$ cat config.mk
export PLATFORM = ihp-sg13g2
export DESIGN_NAME = pb_debounce_flat
export DESIGN_NICKNAME = d
export VERILOG_FILES = /design/src/rtl/pb_debounce_if.sv /design/src/rtl/pb_debounce.sv /design/src/flat_wrapper.sv
export SDC_FILE = /design/constraint.sdc
export NUM_CORES = 1
export LEC_CHECK = 0
export ABC_AREA = 1
export BUFFER_PORTS_ARGS = -buffer_cell sg13g2_buf_2
export CAP_MARGIN = 10
export CORE_MARGIN = 20
export CORE_UTILIZATION = 35
export CTS_CLUSTER_DIAMETER = 150
export DETAILED_ROUTE_END_ITERATION = 10
export PLACE_DENSITY = 0.61
export SLEW_MARGIN = 20
export SYNTH_ARGS = -nofsm -noshare
export SYNTH_HDL_FRONTEND = slang
export SYNTH_SLANG_ARGS = --single-unit
$ cat constraint.sdc
create_clock -name clk -period 1.7 [get_ports clk]
set_clock_uncertainty 0.15 [all_clocks]
set_input_delay 0.17 -clock clk [delete_from_list [all_inputs] [get_ports clk]]
set_output_delay 0.17 -clock clk [all_outputs]
set_load 0.1 [all_outputs]
$ cat src/rtl/pb_debounce_if.sv
// Pushbutton conditioning bus.
//   pb_raw     : raw, asynchronous, bouncing button lines (active-high)
//   pb_level   : debounced button state
//   pb_press   : one-cycle pulse per accepted press and per repeat
//   pb_release : one-cycle pulse per accepted release
// master drives the raw lines and consumes the conditioned outputs;
// slave is the conditioning block itself.
interface pb_debounce_if #(
  parameter int WIDTH = 5
);
  logic [WIDTH-1:0] pb_raw;
  logic [WIDTH-1:0] pb_level;
  logic [WIDTH-1:0] pb_press;
  logic [WIDTH-1:0] pb_release;

  modport master (
    output pb_raw,
    input  pb_level,
    input  pb_press,
    input  pb_release
  );

  modport slave (
    input  pb_raw,
    output pb_level,
    output pb_press,
    output pb_release
  );
endinterface

$ cat src/rtl/pb_debounce.sv
// Pushbutton front end: per-button 2-flop synchronizer, debounce counter,
// clean level, press/release pulses and optional hold-to-repeat presses.
// Every button is an independent copy of the same logic.
// Ports:
//   clk : system clock (single domain)
//   rst : synchronous reset, active-high
//   bus : pb_debounce_if slave (pb_raw in; pb_level, pb_press, pb_release out)
module pb_debounce #(
  parameter int WIDTH           = 5,
  parameter int DEBOUNCE_CYCLES = 16,
  parameter int REPEAT_EN       = 1,
  parameter int REPEAT_DELAY    = 64,
  parameter int REPEAT_PERIOD   = 16
) (
  input  logic         clk,
  input  logic         rst,
  pb_debounce_if.slave bus
);

  localparam int CNT_W   = $clog2(DEBOUNCE_CYCLES) + 1;
  localparam int RPT_MAX = (REPEAT_DELAY > REPEAT_PERIOD) ? REPEAT_DELAY : REPEAT_PERIOD;
  localparam int RCNT_W  = $clog2(RPT_MAX) + 1;

  localparam logic [CNT_W-1:0]  DB_LAST = CNT_W'(DEBOUNCE_CYCLES - 1);
  localparam logic [RCNT_W-1:0] RD_LAST = RCNT_W'(REPEAT_DELAY - 1);
  localparam logic [RCNT_W-1:0] RP_LAST = RCNT_W'(REPEAT_PERIOD - 1);

  typedef enum logic [1:0] {IDLE, DELAY, RPT} rpt_state_t;

  logic [WIDTH-1:0] sync_p0;
  logic [WIDTH-1:0] sync_p1;
  logic [WIDTH-1:0] level_p2;
  logic [WIDTH-1:0] press_p2;
  logic [WIDTH-1:0] release_p2;

  // Stage 0/1: two-flop synchronizer on the asynchronous raw lines.
  always_ff @(posedge clk) begin
    if (rst) begin
      sync_p0 <= '0;
      sync_p1 <= '0;
    end else begin
      sync_p0 <= bus.pb_raw;
      sync_p1 <= sync_p0;
    end
  end

  // Stage 2: debounce, repeat FSM and registered outputs, per button.
  for (genvar i = 0; i < WIDTH; i++) begin : g_btn
    logic [CNT_W-1:0]  cnt_p2;
    logic [CNT_W-1:0]  cnt_nxt;
    logic [RCNT_W-1:0] rcnt_p2;
    logic [RCNT_W-1:0] rcnt_nxt;
    rpt_state_t        state_p2;
    rpt_state_t        state_nxt;
    logic              level_r;
    logic              press_r;
    logic              release_r;
    logic              level_nxt;
    logic              accept_rise;
    logic              accept_fall;
    logic              rpt_pulse;

    // Any sample matching the accepted level restarts the count, so only an
    // unbroken run of DEBOUNCE_CYCLES differing samples is accepted.
    always_comb begin
      cnt_nxt     = cnt_p2 + 1'b1;
      level_nxt   = level_r;
      accept_rise = 1'b0;
      accept_fall = 1'b0;
      if (sync_p1[i] == level_r) begin
        cnt_nxt = '0;
      end else if (cnt_p2 == DB_LAST) begin
        cnt_nxt     = '0;
        level_nxt   = sync_p1[i];
        accept_rise = sync_p1[i];
        accept_fall = ~sync_p1[i];
      end
    end

    always_comb begin
      state_nxt = state_p2;
      rcnt_nxt  = rcnt_p2;
      rpt_pulse = 1'b0;
      case (state_p2)
        IDLE: begin
          if (accept_rise && (REPEAT_EN != 0)) begin
            state_nxt = DELAY;
            rcnt_nxt  = '0;
          end
        end
        DELAY: begin
          if (rcnt_p2 == RD_LAST) begin
            rpt_pulse = 1'b1;
            state_nxt = RPT;
            rcnt_nxt  = '0;
          end else begin
            rcnt_nxt = rcnt_p2 + 1'b1;
          end
        end
        RPT: begin
          if (rcnt_p2 == RP_LAST) begin
            rpt_pulse = 1'b1;
            rcnt_nxt  = '0;
          end else begin
            rcnt_nxt = rcnt_p2 + 1'b1;
          end
        end
        default: begin
          state_nxt = IDLE;
          rcnt_nxt  = '0;
        end
      endcase
      // A release landing on a repeat terminal count suppresses that repeat.
      if (accept_fall) begin
        state_nxt = IDLE;
        rcnt_nxt  = '0;
        rpt_pulse = 1'b0;
      end
    end

    always_ff @(posedge clk) begin
      if (rst) begin
        cnt_p2    <= '0;
        rcnt_p2   <= '0;
        state_p2  <= IDLE;
        level_r   <= 1'b0;
        press_r   <= 1'b0;
        release_r <= 1'b0;
      end else begin
        cnt_p2    <= cnt_nxt;
        rcnt_p2   <= rcnt_nxt;
        state_p2  <= state_nxt;
        level_r   <= level_nxt;
        press_r   <= accept_rise | rpt_pulse;
        release_r <= accept_fall;
      end
    end

    assign level_p2[i]   = level_r;
    assign press_p2[i]   = press_r;
    assign release_p2[i] = release_r;
  end

  assign bus.pb_level   = level_p2;
  assign bus.pb_press   = press_p2;
  assign bus.pb_release = release_p2;

endmodule

$ cat src/flat_wrapper.sv
// flat-port wrapper written by rule: the top's interface ports become plain ports
module pb_debounce_flat 
#(
  parameter int WIDTH           = 5,
  parameter int DEBOUNCE_CYCLES = 16,
  parameter int REPEAT_EN       = 1,
  parameter int REPEAT_DELAY    = 64,
  parameter int REPEAT_PERIOD   = 16
)
  (clk, rst, bus_pb_raw, bus_pb_level, bus_pb_press, bus_pb_release);
  pb_debounce_if #(.WIDTH(WIDTH)) bus_i ();
  input  logic clk;
  input  logic rst;
  input wire logic [$bits(bus_i.pb_raw)-1:0] bus_pb_raw;
  output wire logic [$bits(bus_i.pb_level)-1:0] bus_pb_level;
  output wire logic [$bits(bus_i.pb_press)-1:0] bus_pb_press;
  output wire logic [$bits(bus_i.pb_release)-1:0] bus_pb_release;
  assign bus_i.pb_raw = bus_pb_raw;
  assign bus_pb_level = bus_i.pb_level;
  assign bus_pb_press = bus_i.pb_press;
  assign bus_pb_release = bus_i.pb_release;
  pb_debounce #(.WIDTH(WIDTH), .DEBOUNCE_CYCLES(DEBOUNCE_CYCLES), .REPEAT_EN(REPEAT_EN), .REPEAT_DELAY(REPEAT_DELAY), .REPEAT_PERIOD(REPEAT_PERIOD)) u_core (.clk(clk), .rst(rst), .bus(bus_i));
endmodule
# Word level (Yosys, flattened, before mapping)
# Cells that the tools add are included.
dict set report op_classes {
  add_sub_neg 10
  eq_ne 40
  n_mux 75
  bitwise_logic 20
  reduce_logical 25
}
# cell count
set ops {}
lappend ops {{7-bit two-way mux} 15}
lappend ops {{7-bit case mux with 3 select lines} 5}
lappend ops {{7-bit by 1-bit adder with 7-bit output (second input constant)} 5}
lappend ops {{7-bit by 4-bit equality test with 1-bit output (second input constant)} 5}
lappend ops {{7-bit by 6-bit equality test with 1-bit output (second input constant)} 5}
lappend ops {{1-bit two-way mux} 35}
lappend ops {{2-bit case mux with 3 select lines} 5}
lappend ops {{5-bit by 1-bit adder with 5-bit output (second input constant)} 5}
lappend ops {{5-bit by 4-bit equality test with 1-bit output (second input constant)} 5}
lappend ops {{2-bit two-way mux} 10}
lappend ops {{2-bit by 1-bit != test with 1-bit output (second input constant)} 10}
lappend ops {{1-bit NOT} 15}
lappend ops {{3-bit AND reduction} 5}
lappend ops {{3-bit OR reduction} 5}
lappend ops {{2-bit by 1-bit equality test with 1-bit output (second input constant)} 5}
lappend ops {{2-bit equality test (second input constant)} 5}
lappend ops {{2-bit zero test} 5}
lappend ops {{1-bit case mux with 2 select lines} 5}
lappend ops {{2-bit AND reduction} 5}
lappend ops {{2-bit OR reduction} 5}
lappend ops {{1-bit equality test} 5}
lappend ops {{1-bit bitwise OR} 5}
dict set report totals {
  reg_bits 95
  out_inout_bits 15
  word_cells 202
}

# Longest topological paths before layout
# Gate-level depths: netlist (run 1).
dict set report logic_depth {
  word_depth 5
  mapped_depth 10
  ltp_nobuf 9
}

# Least setup slack after synthesis (run 1)
# No wires, ideal clock.
dict set report synth_timing {
  path_type {reg2reg}
  start {register u_core.g_btn[1].cnt_p2[0]}
  end {register u_core.g_btn[1].rcnt_p2[6]}
  setup_ns 0.122
  arrival_ns 0.818
  path_slack_ns 0.609
  stages_incl_launch_ff 11
  path_buffers 1
  synth_period_minus_slack_ns 1.091
  path_cell_list {dfrbpq_1 -> nand2_2 -> inv_1 -> nand2_2 -> nor3_2 -> nand3_1 -> buf_4 -> nand2_1 -> nor2b_1 -> nor2_1 -> nor2_1}
}
dict set report synth_via {
  elab_chain_len 4
  word_cells_on_any_way 7
  cone_classes {2 x eq/ne; 4 x mux; 1 x reduce/logical}
}
# item line
set synth_rtl {}
lappend synth_rtl {{start: declaration} pb_debounce.sv:49} ;# logic [CNT_W-1:0] cnt_p2;
lappend synth_rtl {{start signal: assignment} pb_debounce.sv:130} ;# cnt_p2 <= cnt_nxt;
lappend synth_rtl {{5-bit by 4-bit equality test with 1-bit output *} pb_debounce.sv:72} ;# end else if (cnt_p2 == DB_LAST) begin
lappend synth_rtl {{1-bit two-way mux} pb_debounce.sv:72}
lappend synth_rtl {{1-bit two-way mux} pb_debounce.sv:70} ;# if (sync_p1[i] == level_r) begin
lappend synth_rtl {{2-bit by 1-bit != test with 1-bit output (no line) / 2-bit OR reduction (equally long branches)} -}
lappend synth_rtl {{end signal: assignment} pb_debounce.sv:131} ;# rcnt_p2 <= rcnt_nxt;
lappend synth_rtl {{end: declaration} pb_debounce.sv:51} ;# logic [RCNT_W-1:0] rcnt_p2;
# Mark *: on every way between the ends. The rest lies on a longest branch, timed or not.
# A chain may end at the register's enable or synchronous reset.

# Worst setup path after layout (run 1)
# Ends and elaborated chain as after synthesis.

==> results of run 1 <==
## power groups by stage
stage / Sequential, mW / Clock, mW / Combinational, mW
2_1_floorplan: 3.08 / 0 / 0.0590
3_3_place_gp: 3.08 / 0 / 0.0779
3_5_place_dp: 3.08 / 0 / 0.0781
4_1_cts: 3.06 / 2.11 / 0.0868
5_1_grt: 3.06 / 2.19 / 0.102
6_report: 3.06 / 2.06 / 0.0882
## cells in the mapped netlist, drive strengths merged
cell type | number | share of area
inv | 54 | 0.036
a21o | 2 | 0.0030
nor2 | 58 | 0.051
nor2b | 23 | 0.027
a21oi | 58 | 0.062
o21ai | 9 | 0.0096
xnor2 | 17 | 0.029
nand4 | 9 | 0.011
xor2 | 11 | 0.019
nand2b | 5 | 0.0053
tiehi | 1 | 0.00085
nand3 | 34 | 0.036
nor3 | 29 | 0.033
nand2 | 105 | 0.096
dfrbpq | 95 | 0.55
nand3b | 7 | 0.010
or2 | 3 | 0.0032
buf | 21 | 0.021
## metal layers
metal | routed length, um | share of wire | track usage | vias to the layer above
Metal1 | - | - | - | 1977
Metal2 | 6530 | 0.56 | 0.109 | 1508
Metal4 | 154 | 0.013 | 0 | 0
Metal5 | 0 | 0 | 0 | -
Metal3 | 4900 | 0.42 | 0.0663 | 38
## layout make-up
class | instances | area, um^2 | area share
tie | 95 | 689 | 0.0680
clock inverter | 1 | 5.44 | 0.000537
inverter | 54 | 308 | 0.0304
clock buffer | 17 | 749 | 0.0739
multi-input combinational | 370 | 3380 | 0.334
timing repair buffer | 35 | 347 | 0.0342
sequential | 95 | 4650 | 0.459
## flip-flops by register name, summed over array words and instances (netlist names)
register	count
u_core.g_btn.cnt_p2	25
u_core.sync_p1	5
u_core.g_btn.press_r	5
u_core.sync_p0	5
u_core.g_btn.rcnt_p2	35
u_core.g_btn.level_r	5
u_core.g_btn.state_p2	10
u_core.g_btn.release_r	5
## stage by stage
stage	util	setup slack [ns]
after floorplan	-	0.609
after global placement	0.394	0.422
after detailed placement	0.394	0.386
after CTS	0.430	0.376
after global routing	0.430	0.203
final	0.430	0.383
## worst reg2reg max path, stage delays in order (launching register included)
cell             delay (ns)
sg13g2_dfrbpq_1        0.20
sg13g2_nand2_2         0.06
sg13g2_inv_1           0.07
sg13g2_nand2_2         0.06
sg13g2_nor3_2          0.12
sg13g2_nand3_1         0.28
sg13g2_nand2_1         0.12
sg13g2_nor2b_1         0.05
sg13g2_nor2_1          0.06
sg13g2_nor2_1          0.03
## repair_timing
action                    4_1_cts  5_1_grt
setup buffers                   0        0
hold buffers                    6        0
hold endpoints to repair        6        0
## worst paths after layout
check,endpoint,slack (ns)
min,u_core.sync_p1[2],0.11
max,u_core.g_btn[1].rcnt_p2[6],0.38
max reg2reg,u_core.g_btn[1].rcnt_p2[6],0.38
min reg2reg,u_core.sync_p1[2],0.11
## logic make-up after synthesis
group / synth area share
xor gates and xnor gates: 0.0476
buffers and inverters: 0.0576
AOI/OAI and AO/OA: 0.0748
DFF: 0.545
other: 0.000850
and+or+nand+nor: 0.274
==> results, run 1 <==
- Port buffering added 21 buffers.
- The count of pins on the block boundary is 22.
- The first-pass GRT wire length is 19.5 mm.
- The count of nets left with antenna violations once routing finished came out at 0.
- The analysis attributes to cell leakage a power of 887 nW.
- The cell area that synthesis handed to floorplanning was 0.00854 mm^2.
- Traced cell by cell, the critical path runs through nand2_2 -> inv_1 -> nand2_2 -> nor3_2 -> nand3_1 -> nand2_1 -> nor2b_1 -> nor2_1 -> nor2_1.
- Detailed placement finished with a half-perimeter wire length of 8.77 mm.
- The area added between synthesis and finish is 18.7%.
- Counting flops and latches in the post-synthesis netlist gives 95.
- No sink is reached through more buffers than the 2 on the longest clock path.
- The number of cell instances on the worst register-to-register path is 9.
- Setup violations remaining at the end of the flow were counted as 0.
- For this design the ratio of total power to cell area is 513 mW/mm^2.
- For this run, design rule violations remaining after detail routing come to 0.
- The later pin in the worst-skew pair is clocked with a latency of 0.30 ns.
- The number of gates on the worst path with buffers counted is 9.
- After detailed routing, the average wire length per cell comes to 17.4 um.
- The clock tree root driver cell is sg13g2_buf_8.
- Leaving out fill and tap cells, the most frequent cells in the layout are 95 x sg13g2_dfrbpq_1, 95 x sg13g2_tiehi, 89 x sg13g2_nand2_1, 57 x sg13g2_a21oi_1, 54 x sg13g2_nor2_1.
- The post-route cell area is 0.0101 mm^2.
- The synthesized area per cell is 15.8 um^2.
- The number of antenna violations at the first check in global routing is 0.
- The number of sinks on the clock net is 95.
- Summed over all failing endpoints, the final setup total negative slack is 0 ns.
- The type of the setup path with the least slack is reg2reg.
- The final net count is 675.
- Cell internal power was estimated by the tool at 4.49 mW.
- The worst supply voltage drop on vdd is 5.83 mV.
- The startpoint of the worst register-to-register path is u_core.g_btn[1].cnt_p2[0].
- The placeable core region is 0.0236 mm^2.
- The slowest stage cell on the critical path is sg13g2_nand3_1.
- The fraction of final layout cells sized beyond drive strength 1 is 0.108.
- The post-route clock period utilization is 0.775.
- The analysis attributes to net switching a power of 0.716 mW.
- The max-capacitance violation count is 0.
- The power share of the combinational group is 0.017.
- The most critical setup path has its startpoint at u_core.g_btn[1].cnt_p2[0].
- Once placement finished, the instance area stood at 0.00928 mm^2.
- The height of the die is 196 um.
- Counting instances, the worst hold path has a depth of 1.
- The total of warnings raised by yosys is 1.
- The startpoint of the lowest-slack hold path is u_core.sync_p0[2].
- Using the TritonRoute via totals, the vias-per-cell ratio works out to 5.28.
- The remaining global-route overflow is 0.
- The largest stage delay on the critical path is 0.28 ns.
- Entering global routing, the biggest net connects 17 pins.
- Clock tree synthesis inserted a total of 17 buffers.
- The hold violation count in the final report is 0.
- The number of detailed-routing iterations run before antenna repair is 4.
- The share of the Yosys chip area taken by registers is 0.545.
- Along the worst path, the maximum fanout reaches 7.
- The sequential fraction of design power is 0.588.
- The die covers 0.0385 mm^2.
- The number of well taps is 0.
- The design draws 5.20 mW.
- Static timing analysis puts the maximum clock frequency at 0.759 GHz.
- The worst setup path is captured at a register.
- TritonCTS built the clock tree.
- The routed design has 11.6 mm of wire.
- The worst pin sits at a relative slew slack of 0.878.
- The measured slew at the worst slew-check pin is 0.306 ns.
- The initial utilization of the core area, before any placement, comes to 0.362.
- The site row count is 40.
- The max-fanout violation count came to 1.
- The gate count after technology mapping is 541.
- The fill cell instance count of the final layout is 1,442.
- Routability-driven placement finished with a final weighted congestion of 0.477.
- The number of buffer and inverter instances along the worst setup path is 1.
- The number of gates given a new drive strength after cts is 0.
- The checks that failed: max-fanout violations.
- Setup repair after global routing left no endpoint under its margin.
- For the worst setup path, the data arrival time is 1.34 ns.
- The final non-filler cell total is 667.
- The number of antenna repair diodes is 0.
- From left edge to right edge, the die measures 196 um.
- The total count of max-transition violations in the final report came to 0.
- The number of global-route vias before repair is 3,548.
- In the global route stage, overall resource usage came out at 0.0425.
- The class of the tightest hold or removal check is reg2reg.
- The worst path needs 1.32 ns of the cycle, external delays included.
- The clock transition at the registers of the reported paths is 0.03 ns.
- The number of distinct library cells after synthesis is 27.
- The kind of cell with the highest combined delay along the critical path is simple AND/OR/NAND/NOR gates.
- Of the total power, the share spent switching nets is 0.138.
- The clock share of power is 0.395.
- The tightest hold path in the finished design has a slack of 0.106 ns.
- The worst endpoint required time is 1.72 ns.
- The H-tree was split into 4 levels.
- The total via count after detailed routing is 3,523.
- The flow ran to the end, but the final reports show violations.
- After detailed placement, the design holds a cell count of 643.
- The worst setup path is launched from a register.
- For this block, the initial DRC count from the detailed router was 129.
Note: power is estimated with default switching activity, not from simulation.
==> inputs of run 2 (changes only) <==
clock period = 1.35 ns   (was 1.7 ns; I/O delays follow)
==> results, run 2 (synthesized netlist as in run 1, its figures left out) <==
- Outcome: finished with violations (unchanged).
- Violated checks: max-fanout violations (unchanged).
- The remaining global-route overflow was 0 (unchanged).
- The final non-filler cell total was 680 (was 667).
- The number of cell instances on the worst register-to-register path came to 7 (was 9).
- The total chip power was 6.55 mW (was 5.20 mW).
- The die area came to 0.0385 mm^2 (unchanged).
- The first-pass GRT wire length came to 19.4 mm (was 19.5 mm).
- The final critical path time including I/O delays and setup is 1.22 ns (was 1.32 ns).
- The core utilization of the finished layout came to 0.434 (was 0.430).
- The worst endpoint required time is 1.37 ns (was 1.72 ns).
- The critical path data arrival time came to 1.24 ns (was 1.34 ns).
- The number of port buffers was 21 (unchanged).
- Unrepaired setup endpoints after global routing: no (unchanged).
- The placed standard-cell area is 0.00932 mm^2 (was 0.00928 mm^2).
- The launching element type of the critical path was a register (unchanged).
- The final setup violation count came to 0 (unchanged).
- The clock buffer count from CTS was 17 (unchanged).
- The final estimated routing congestion in global placement is 0.476 (was 0.477).
- The measured slew at the worst slew-check pin was 0.299 ns (was 0.306 ns).
- The largest stage delay on the critical path is 0.21 ns (was 0.28 ns).
- The worst hold slack across all endpoints is 0.107 ns (was 0.106 ns).
- The number of well taps is 0 (unchanged).
- Highest-count cells in the layout ignoring fill and taps: 95 x sg13g2_dfrbpq_1, 95 x sg13g2_tiehi, 89 x sg13g2_nand2_1, 57 x sg13g2_a21oi_1, 54 x sg13g2_nor2_1 (unchanged).
- The remaining design rule violation count is 0 (unchanged).
- The class of the tightest hold or removal check is reg2reg (unchanged).
- The width of the die is 196 um (unchanged).
- The number of global-route vias before repair was 3,585 (was 3,548).
- The site row count is 40 (unchanged).
- The leakage component of the power is 882 nW (was 887 nW).
- The count of pins on the block boundary is 22 (unchanged).
- The max-fanout violation count was 1 (unchanged).
- The endpoint of the worst register-to-register path is u_core.g_btn[2].press_r (was u_core.g_btn[1].rcnt_p2[6]).
- The clock tree from TritonCTS is built (unchanged).
- The startpoint of the lowest-slack hold path is u_core.sync_p0[2] (unchanged).
- The maximum number of pins on one net before global-route repair is 17 (unchanged).
- The number of antenna repair diodes is 0 (unchanged).
- The number of detailed-routing iterations run before antenna repair is 4 (unchanged).
- The maximum buffer depth of the clock tree was 2 (unchanged).
- The area added between synthesis and finish is 20.0% (was 18.7%).
- The power density over the cells is 639 mW/mm^2 (was 513 mW/mm^2).
- The total negative slack came to 0 ns (unchanged).
- The worst-case setup slack after placement is 0.0888 ns (was 0.386 ns).
- The slowest stage cell on the critical path is sg13g2_nand3_1 (unchanged).
- The number of levels the H-tree was split into is 4 (unchanged).
- The number of buffer and inverter instances along the worst setup path is 2 (was 1).
- The post-route clock period utilization was 0.904 (was 0.775).
- The number of sinks on the clock net was 95 (unchanged).
- The final net count is 688 (was 675).
- The post-route cell area is 0.0102 mm^2 (was 0.0101 mm^2).
- The initial standard-cell utilization of the core is 0.362 (unchanged).
- The worst supply voltage drop on vdd is 9.23 mV (was 5.83 mV).
- The kind of cell adding the most delay to the critical path is simple AND/OR/NAND/NOR gates (unchanged).
- The fraction of final layout cells sized beyond drive strength 1 was 0.112 (was 0.108).
- The flip-flop count of the largest register after layout came to 35 (unchanged).
- The total global-route track usage is 0.0426 (was 0.0425).
- The post-detailed-routing wire length is 11.6 mm (about the same).
- The number of antenna violations at the first check in global routing is 0 (unchanged).
- Largest registers in the final layout: u_core.g_btn.rcnt_p2 x35, u_core.g_btn.cnt_p2 x25, u_core.g_btn.state_p2 x10 (unchanged).
- The number of gates on the worst path with buffers counted is 7 (was 9).
- The clock transition at the registers of the reported paths is 0.03 ns (about the same).
- The total via count after detailed routing is 3,566 (was 3,523).
- The peak fanout along the critical path is 4 (was 7).
- The worst-skew pair later-pin latency is 0.30 ns (about the same).
- The violation count after the first detailed-route iteration is 140 (was 129).
- The max-capacitance violation count is 0 (unchanged).
- The startpoint of the worst register-to-register path is u_core.g_btn[2].cnt_p2[0] (was u_core.g_btn[1].cnt_p2[0]).
- The average via count per standard cell came to 5.24 (was 5.28).
- The number of nets with antenna violations after routing is 0 (unchanged).
- Cells along the critical path: nand2_2 -> inv_4 -> nand2_2 -> nor3_2 -> nand3_1 -> buf_1 -> a21oi_1 (was nand2_2 -> inv_1 -> nand2_2 -> nor3_2 -> nand3_1 -> nand2_1 -> nor2b_1 -> nor2_1 -> nor2_1).
- The most numerous cell on the critical path is sg13g2_nand2_2.
- The type of the setup path with the least slack is reg2reg (unchanged).
- The total count of max-transition violations in the final report came to 0 (unchanged).
- The element type at the critical path end is a register (unchanged).
- The placed wire-length estimate after detailed placement is 8.69 mm (was 8.77 mm).
- The placeable core region was 0.0236 mm^2 (unchanged).
- The worst relative slew slack is 0.881 (was 0.878).
- The timing endpoint of the critical path was u_core.g_btn[2].press_r (was u_core.g_btn[1].rcnt_p2[6]).
- The number of instances in the placed design is 648 (was 643).
- The hold violation count in the final report is 0 (unchanged).
- The worst setup path startpoint was u_core.g_btn[2].cnt_p2[0] (was u_core.g_btn[1].cnt_p2[0]).
- The clock tree root driver cell is sg13g2_buf_8 (unchanged).
- The register ranked first by flip-flop count is u_core.g_btn.rcnt_p2 (unchanged).
- The height of the die came to 196 um (unchanged).
- The setup slack on the worst flop-to-flop path is 0.13 ns (was 0.38 ns).
- The final routed wire length divided by cell count is 17.0 um (was 17.4 um).
- The smallest setup slack after layout was 0.130 ns (was 0.383 ns).
- The fmax is 0.819 GHz (was 0.759 GHz).
[run 2: cell count changes in the layout (fill, tap and decap cells not counted), sizes merged]
cell | previous run | this run
buf | 46 | 59
[run 2: area by class of cell]
type	count	area, um^2
repair buffers	48	446
flip-flops and latches	95	4650
clock inverters	1	5.44
clock buffers	17	749
inverters	54	308
tie cells	95	689
multi-input cells	370	3390
fillers	1421	13300
[run 2: power by group]
part / internal, mW / switching [mW]
registers: 3.84 / 0.0113
clock network: 1.78 / 0.809
logic: 0.0397 / 0.0765
total: 5.65 / 0.897
[run 2: metal layers]
layer,vias up,track usage,wire (um)
Metal1,2001,-,-
Metal3,36,0.0661,4860
Metal2,1529,0.109,6580
Metal4,0,0,111
Metal5,-,0,0
[run 2: worst register-to-register path, stage delays in order, from the launching register on]
cell	delay [ns]
sg13g2_dfrbpq_1	0.20
sg13g2_nand2_2	0.09
sg13g2_inv_4	0.04
sg13g2_nand2_2	0.05
sg13g2_nor3_2	0.13
sg13g2_nand3_1	0.21
sg13g2_buf_1	0.12
sg13g2_a21oi_1	0.09
[run 2: how the worst min path moves through the flow]
stage | to | slack [ns] | depth (start not counted)
floorplan | u_core.sync_p0[0] | 0.08 | 1
global placement | u_core.sync_p1[2] | 0.1 | 1
detailed placement | u_core.sync_p1[2] | 0.1 | 1
CTS | u_core.sync_p1[2] | 0.11 | 1
global route | u_core.sync_p1[2] | 0.12 | 1
finish | u_core.sync_p1[2] | 0.11 | 1
[run 2: repair_timing]
| action | 4_1_cts | 5_1_grt |
|---|---|---|
| endpoints found under the hold margin | 10 | 0 |
| setup endpoints to repair | 0 | 8 |
| setup buffers | 0 | 8 |
| gates resized for setup | 0 | 2 |
| hold buffers | 6 | 0 |
==> inputs of run 3 (changes only) <==
RECOVER_POWER = 25   (was unset)
==> results, run 3 (synthesized netlist as in run 1, its figures left out) <==
- Outcome: finished with violations (unchanged).
- Violated checks: max-fanout violations (unchanged).
- The average via count per standard cell came to 5.26 (was 5.24).
- The remaining design rule violation count was 0 (unchanged).
- The final estimated routing congestion in global placement is 0.476 (unchanged).
- The number of antenna violations at the first check in global routing is 0 (unchanged).
- The worst-case setup slack after placement is 0.0888 ns (unchanged).
- The number of antenna repair diodes is 0 (unchanged).
- The register ranked first by flip-flop count is u_core.g_btn.rcnt_p2 (unchanged).
- The number of global-route vias before repair is 3,585 (unchanged).
- The core utilization of the finished layout is 0.433 (was 0.434).
- The class of the tightest hold or removal check is reg2reg (unchanged).
- The number of nets with antenna violations after routing is 0 (unchanged).
- The type of the setup path with the least slack is reg2reg (unchanged).
- The number of well taps came to 0 (unchanged).
- The final setup violation count is 0 (unchanged).
- The fraction of final layout cells sized beyond drive strength 1 is 0.0868 (was 0.112).
- The smallest setup slack after layout is 0.125 ns (was 0.130 ns).
- The number of levels the H-tree was split into is 4 (unchanged).
- The post-route clock period utilization is 0.907 (was 0.904).
- The number of sinks on the clock net is 95 (unchanged).
- The maximum buffer depth of the clock tree came to 2 (unchanged).
- The height of the die is 196 um (unchanged).
- The worst-skew pair later-pin latency came to 0.30 ns (about the same).
- The power share of the combinational group is 0.018 (about the same).
- Largest registers in the final layout: u_core.g_btn.rcnt_p2 x35, u_core.g_btn.cnt_p2 x25, u_core.g_btn.state_p2 x10 (unchanged).
- The total chip power is 6.55 mW (about the same).
- The final net count came to 688 (unchanged).
- The die area is 0.0385 mm^2 (unchanged).
- The fill cell instance count of the final layout is 1,427 (was 1,421).
- The worst supply voltage drop on vdd is 9.24 mV (was 9.23 mV).
- The hold violation count in the final report is 0 (unchanged).
- The worst endpoint required time is 1.37 ns (about the same).
- The leakage component of the power is 881 nW (was 882 nW).
- The number of port buffers is 21 (unchanged).
- The total global-route track usage is 0.0426 (unchanged).
- The setup slack on the worst flop-to-flop path was 0.12 ns (was 0.13 ns).
- The maximum number of pins on one net before global-route repair is 17 (unchanged).
- The first-pass GRT wire length was 19.4 mm (unchanged).
- The post-detailed-routing wire length came to 11.5 mm (was 11.6 mm).
- Unrepaired setup endpoints after global routing: no (unchanged).
- The count of pins on the block boundary is 22 (unchanged).
- The total count of max-transition violations in the final report is 0 (unchanged).
- The width of the die is 196 um (unchanged).
- The peak fanout along the critical path is 4 (unchanged).
- The element type at the critical path end is a register (unchanged).
- The final routed wire length divided by cell count is 16.9 um (was 17.0 um).
- The measured slew at the worst slew-check pin came to 0.439 ns (was 0.299 ns).
- The flip-flop count of the largest register after layout is 35 (unchanged).
- The violation count after the first detailed-route iteration came to 149 (was 140).
- The total via count after detailed routing was 3,577 (was 3,566).
- The power density over the cells is 641 mW/mm^2 (was 639 mW/mm^2).
- Highest-count cells in the layout ignoring fill and taps: 95 x sg13g2_dfrbpq_1, 95 x sg13g2_tiehi, 89 x sg13g2_nand2_1, 57 x sg13g2_a21oi_1, 54 x sg13g2_nor2_1 (unchanged).
- The worst relative slew slack was 0.825 (was 0.881).
- The net switching fraction of the power was 0.137 (about the same).
- The fmax was 0.816 GHz (was 0.819 GHz).
- The clock buffer count from CTS is 17 (unchanged).
- The site row count is 40 (unchanged).
- The internal power consumption came to 5.65 mW (about the same).
- The area added between synthesis and finish is 19.6% (was 20.0%).
- The critical path data arrival time is 1.24 ns (about the same).
- The number of detailed-routing iterations run before antenna repair is 4 (unchanged).
- The total negative slack is 0 ns (unchanged).
- The max-fanout violation count is 1 (unchanged).
- The clock transition at the registers of the reported paths came to 0.03 ns (about the same).
- The clock tree root driver cell is sg13g2_buf_8 (unchanged).
- The max-capacitance violation count is 0 (unchanged).
- The clock tree from TritonCTS is built (unchanged).
- The clock share of power is 0.395 (about the same).
- The placeable core region is 0.0236 mm^2 (unchanged).
- The launching element type of the critical path is a register (unchanged).
- The initial standard-cell utilization of the core is 0.362 (unchanged).
- The final critical path time including I/O delays and setup was 1.23 ns (was 1.22 ns).
- The placed wire-length estimate after detailed placement came to 8.69 mm (unchanged).
- The sequential fraction of design power is 0.588 (about the same).
- The remaining global-route overflow is 0 (unchanged).
- The reported net switching power came to 0.897 mW (about the same).
==> run 3: cell types whose count changed in the layout (fill, tap and decap cells not counted) <==
cell / before / now
sg13g2_buf_2: 24 / 7
sg13g2_buf_1: 18 / 35
==> run 3: worst paths after layout <==
kind	end	depth (start not counted)	startpoint
setup reg to reg	u_core.g_btn[2].press_r	7	u_core.g_btn[2].cnt_p2[0]
hold / removal	u_core.sync_p1[2]	1	u_core.sync_p0[2]
setup / recovery	u_core.g_btn[2].press_r	7	u_core.g_btn[2].cnt_p2[0]
hold reg to reg	u_core.sync_p1[2]	1	u_core.sync_p0[2]
==> run 3: metrics by stage <==
stage / cells / hold slack, ns / cell area [um^2]
2_1_floorplan: 635 / 0.0751 / 9220
3_3_place_gp: 648 / 0.0987 / 9320
3_5_place_dp: 648 / 0.0997 / 9320
4_1_cts: 672 / 0.108 / 10200
5_1_grt: 680 / 0.117 / 10200
6_report: 680 / 0.107 / 10200
==> run 3: what timing repair did <==
action / CTS / global route
gates resized for setup: 0 / 2
hold buffers: 6 / 0
setup endpoints to repair: 0 / 8
hold endpoints to repair: 10 / 0
setup buffers: 0 / 8
==> run 3: layout make-up <==
type / count / area, um^2 / area share
clock inverters: 1 / 5.44 / 0.000533
clock buffers: 17 / 749 / 0.0734
multi-input cells: 370 / 3390 / 0.332
flip-flops and latches: 95 / 4650 / 0.456
tie cells: 95 / 689 / 0.0675
repair buffers: 48 / 415 / 0.0407
inverters: 54 / 308 / 0.0302
==> run 3: per-layer routing <==
metal / vias up / track usage / wire (um)
Metal1: 2000 / - / -
Metal4: 0 / 0 / 141
Metal3: 40 / 0.0661 / 4860
Metal5: - / 0 / 0
Metal2: 1537 / 0.109 / 6510
==> run 3: worst max-delay path, stage by stage, from the launching register on <==
cell,delay (ns)
sg13g2_dfrbpq_1,0.20
sg13g2_nand2_2,0.09
sg13g2_inv_4,0.04
sg13g2_nand2_2,0.05
sg13g2_nor3_2,0.13
sg13g2_nand3_1,0.22
sg13g2_buf_1,0.12
sg13g2_a21oi_1,0.09
==> run 3: power by group through the flow <==
stage / registers [mW] / clock network, mW / logic, mW
global placement: 3.88 / 0 / 0.100
finish: 3.85 / 2.59 / 0.115
CTS: 3.85 / 2.65 / 0.113
floorplan: 3.88 / 0 / 0.0743
detailed placement: 3.88 / 0 / 0.102
global route: 3.85 / 2.75 / 0.132
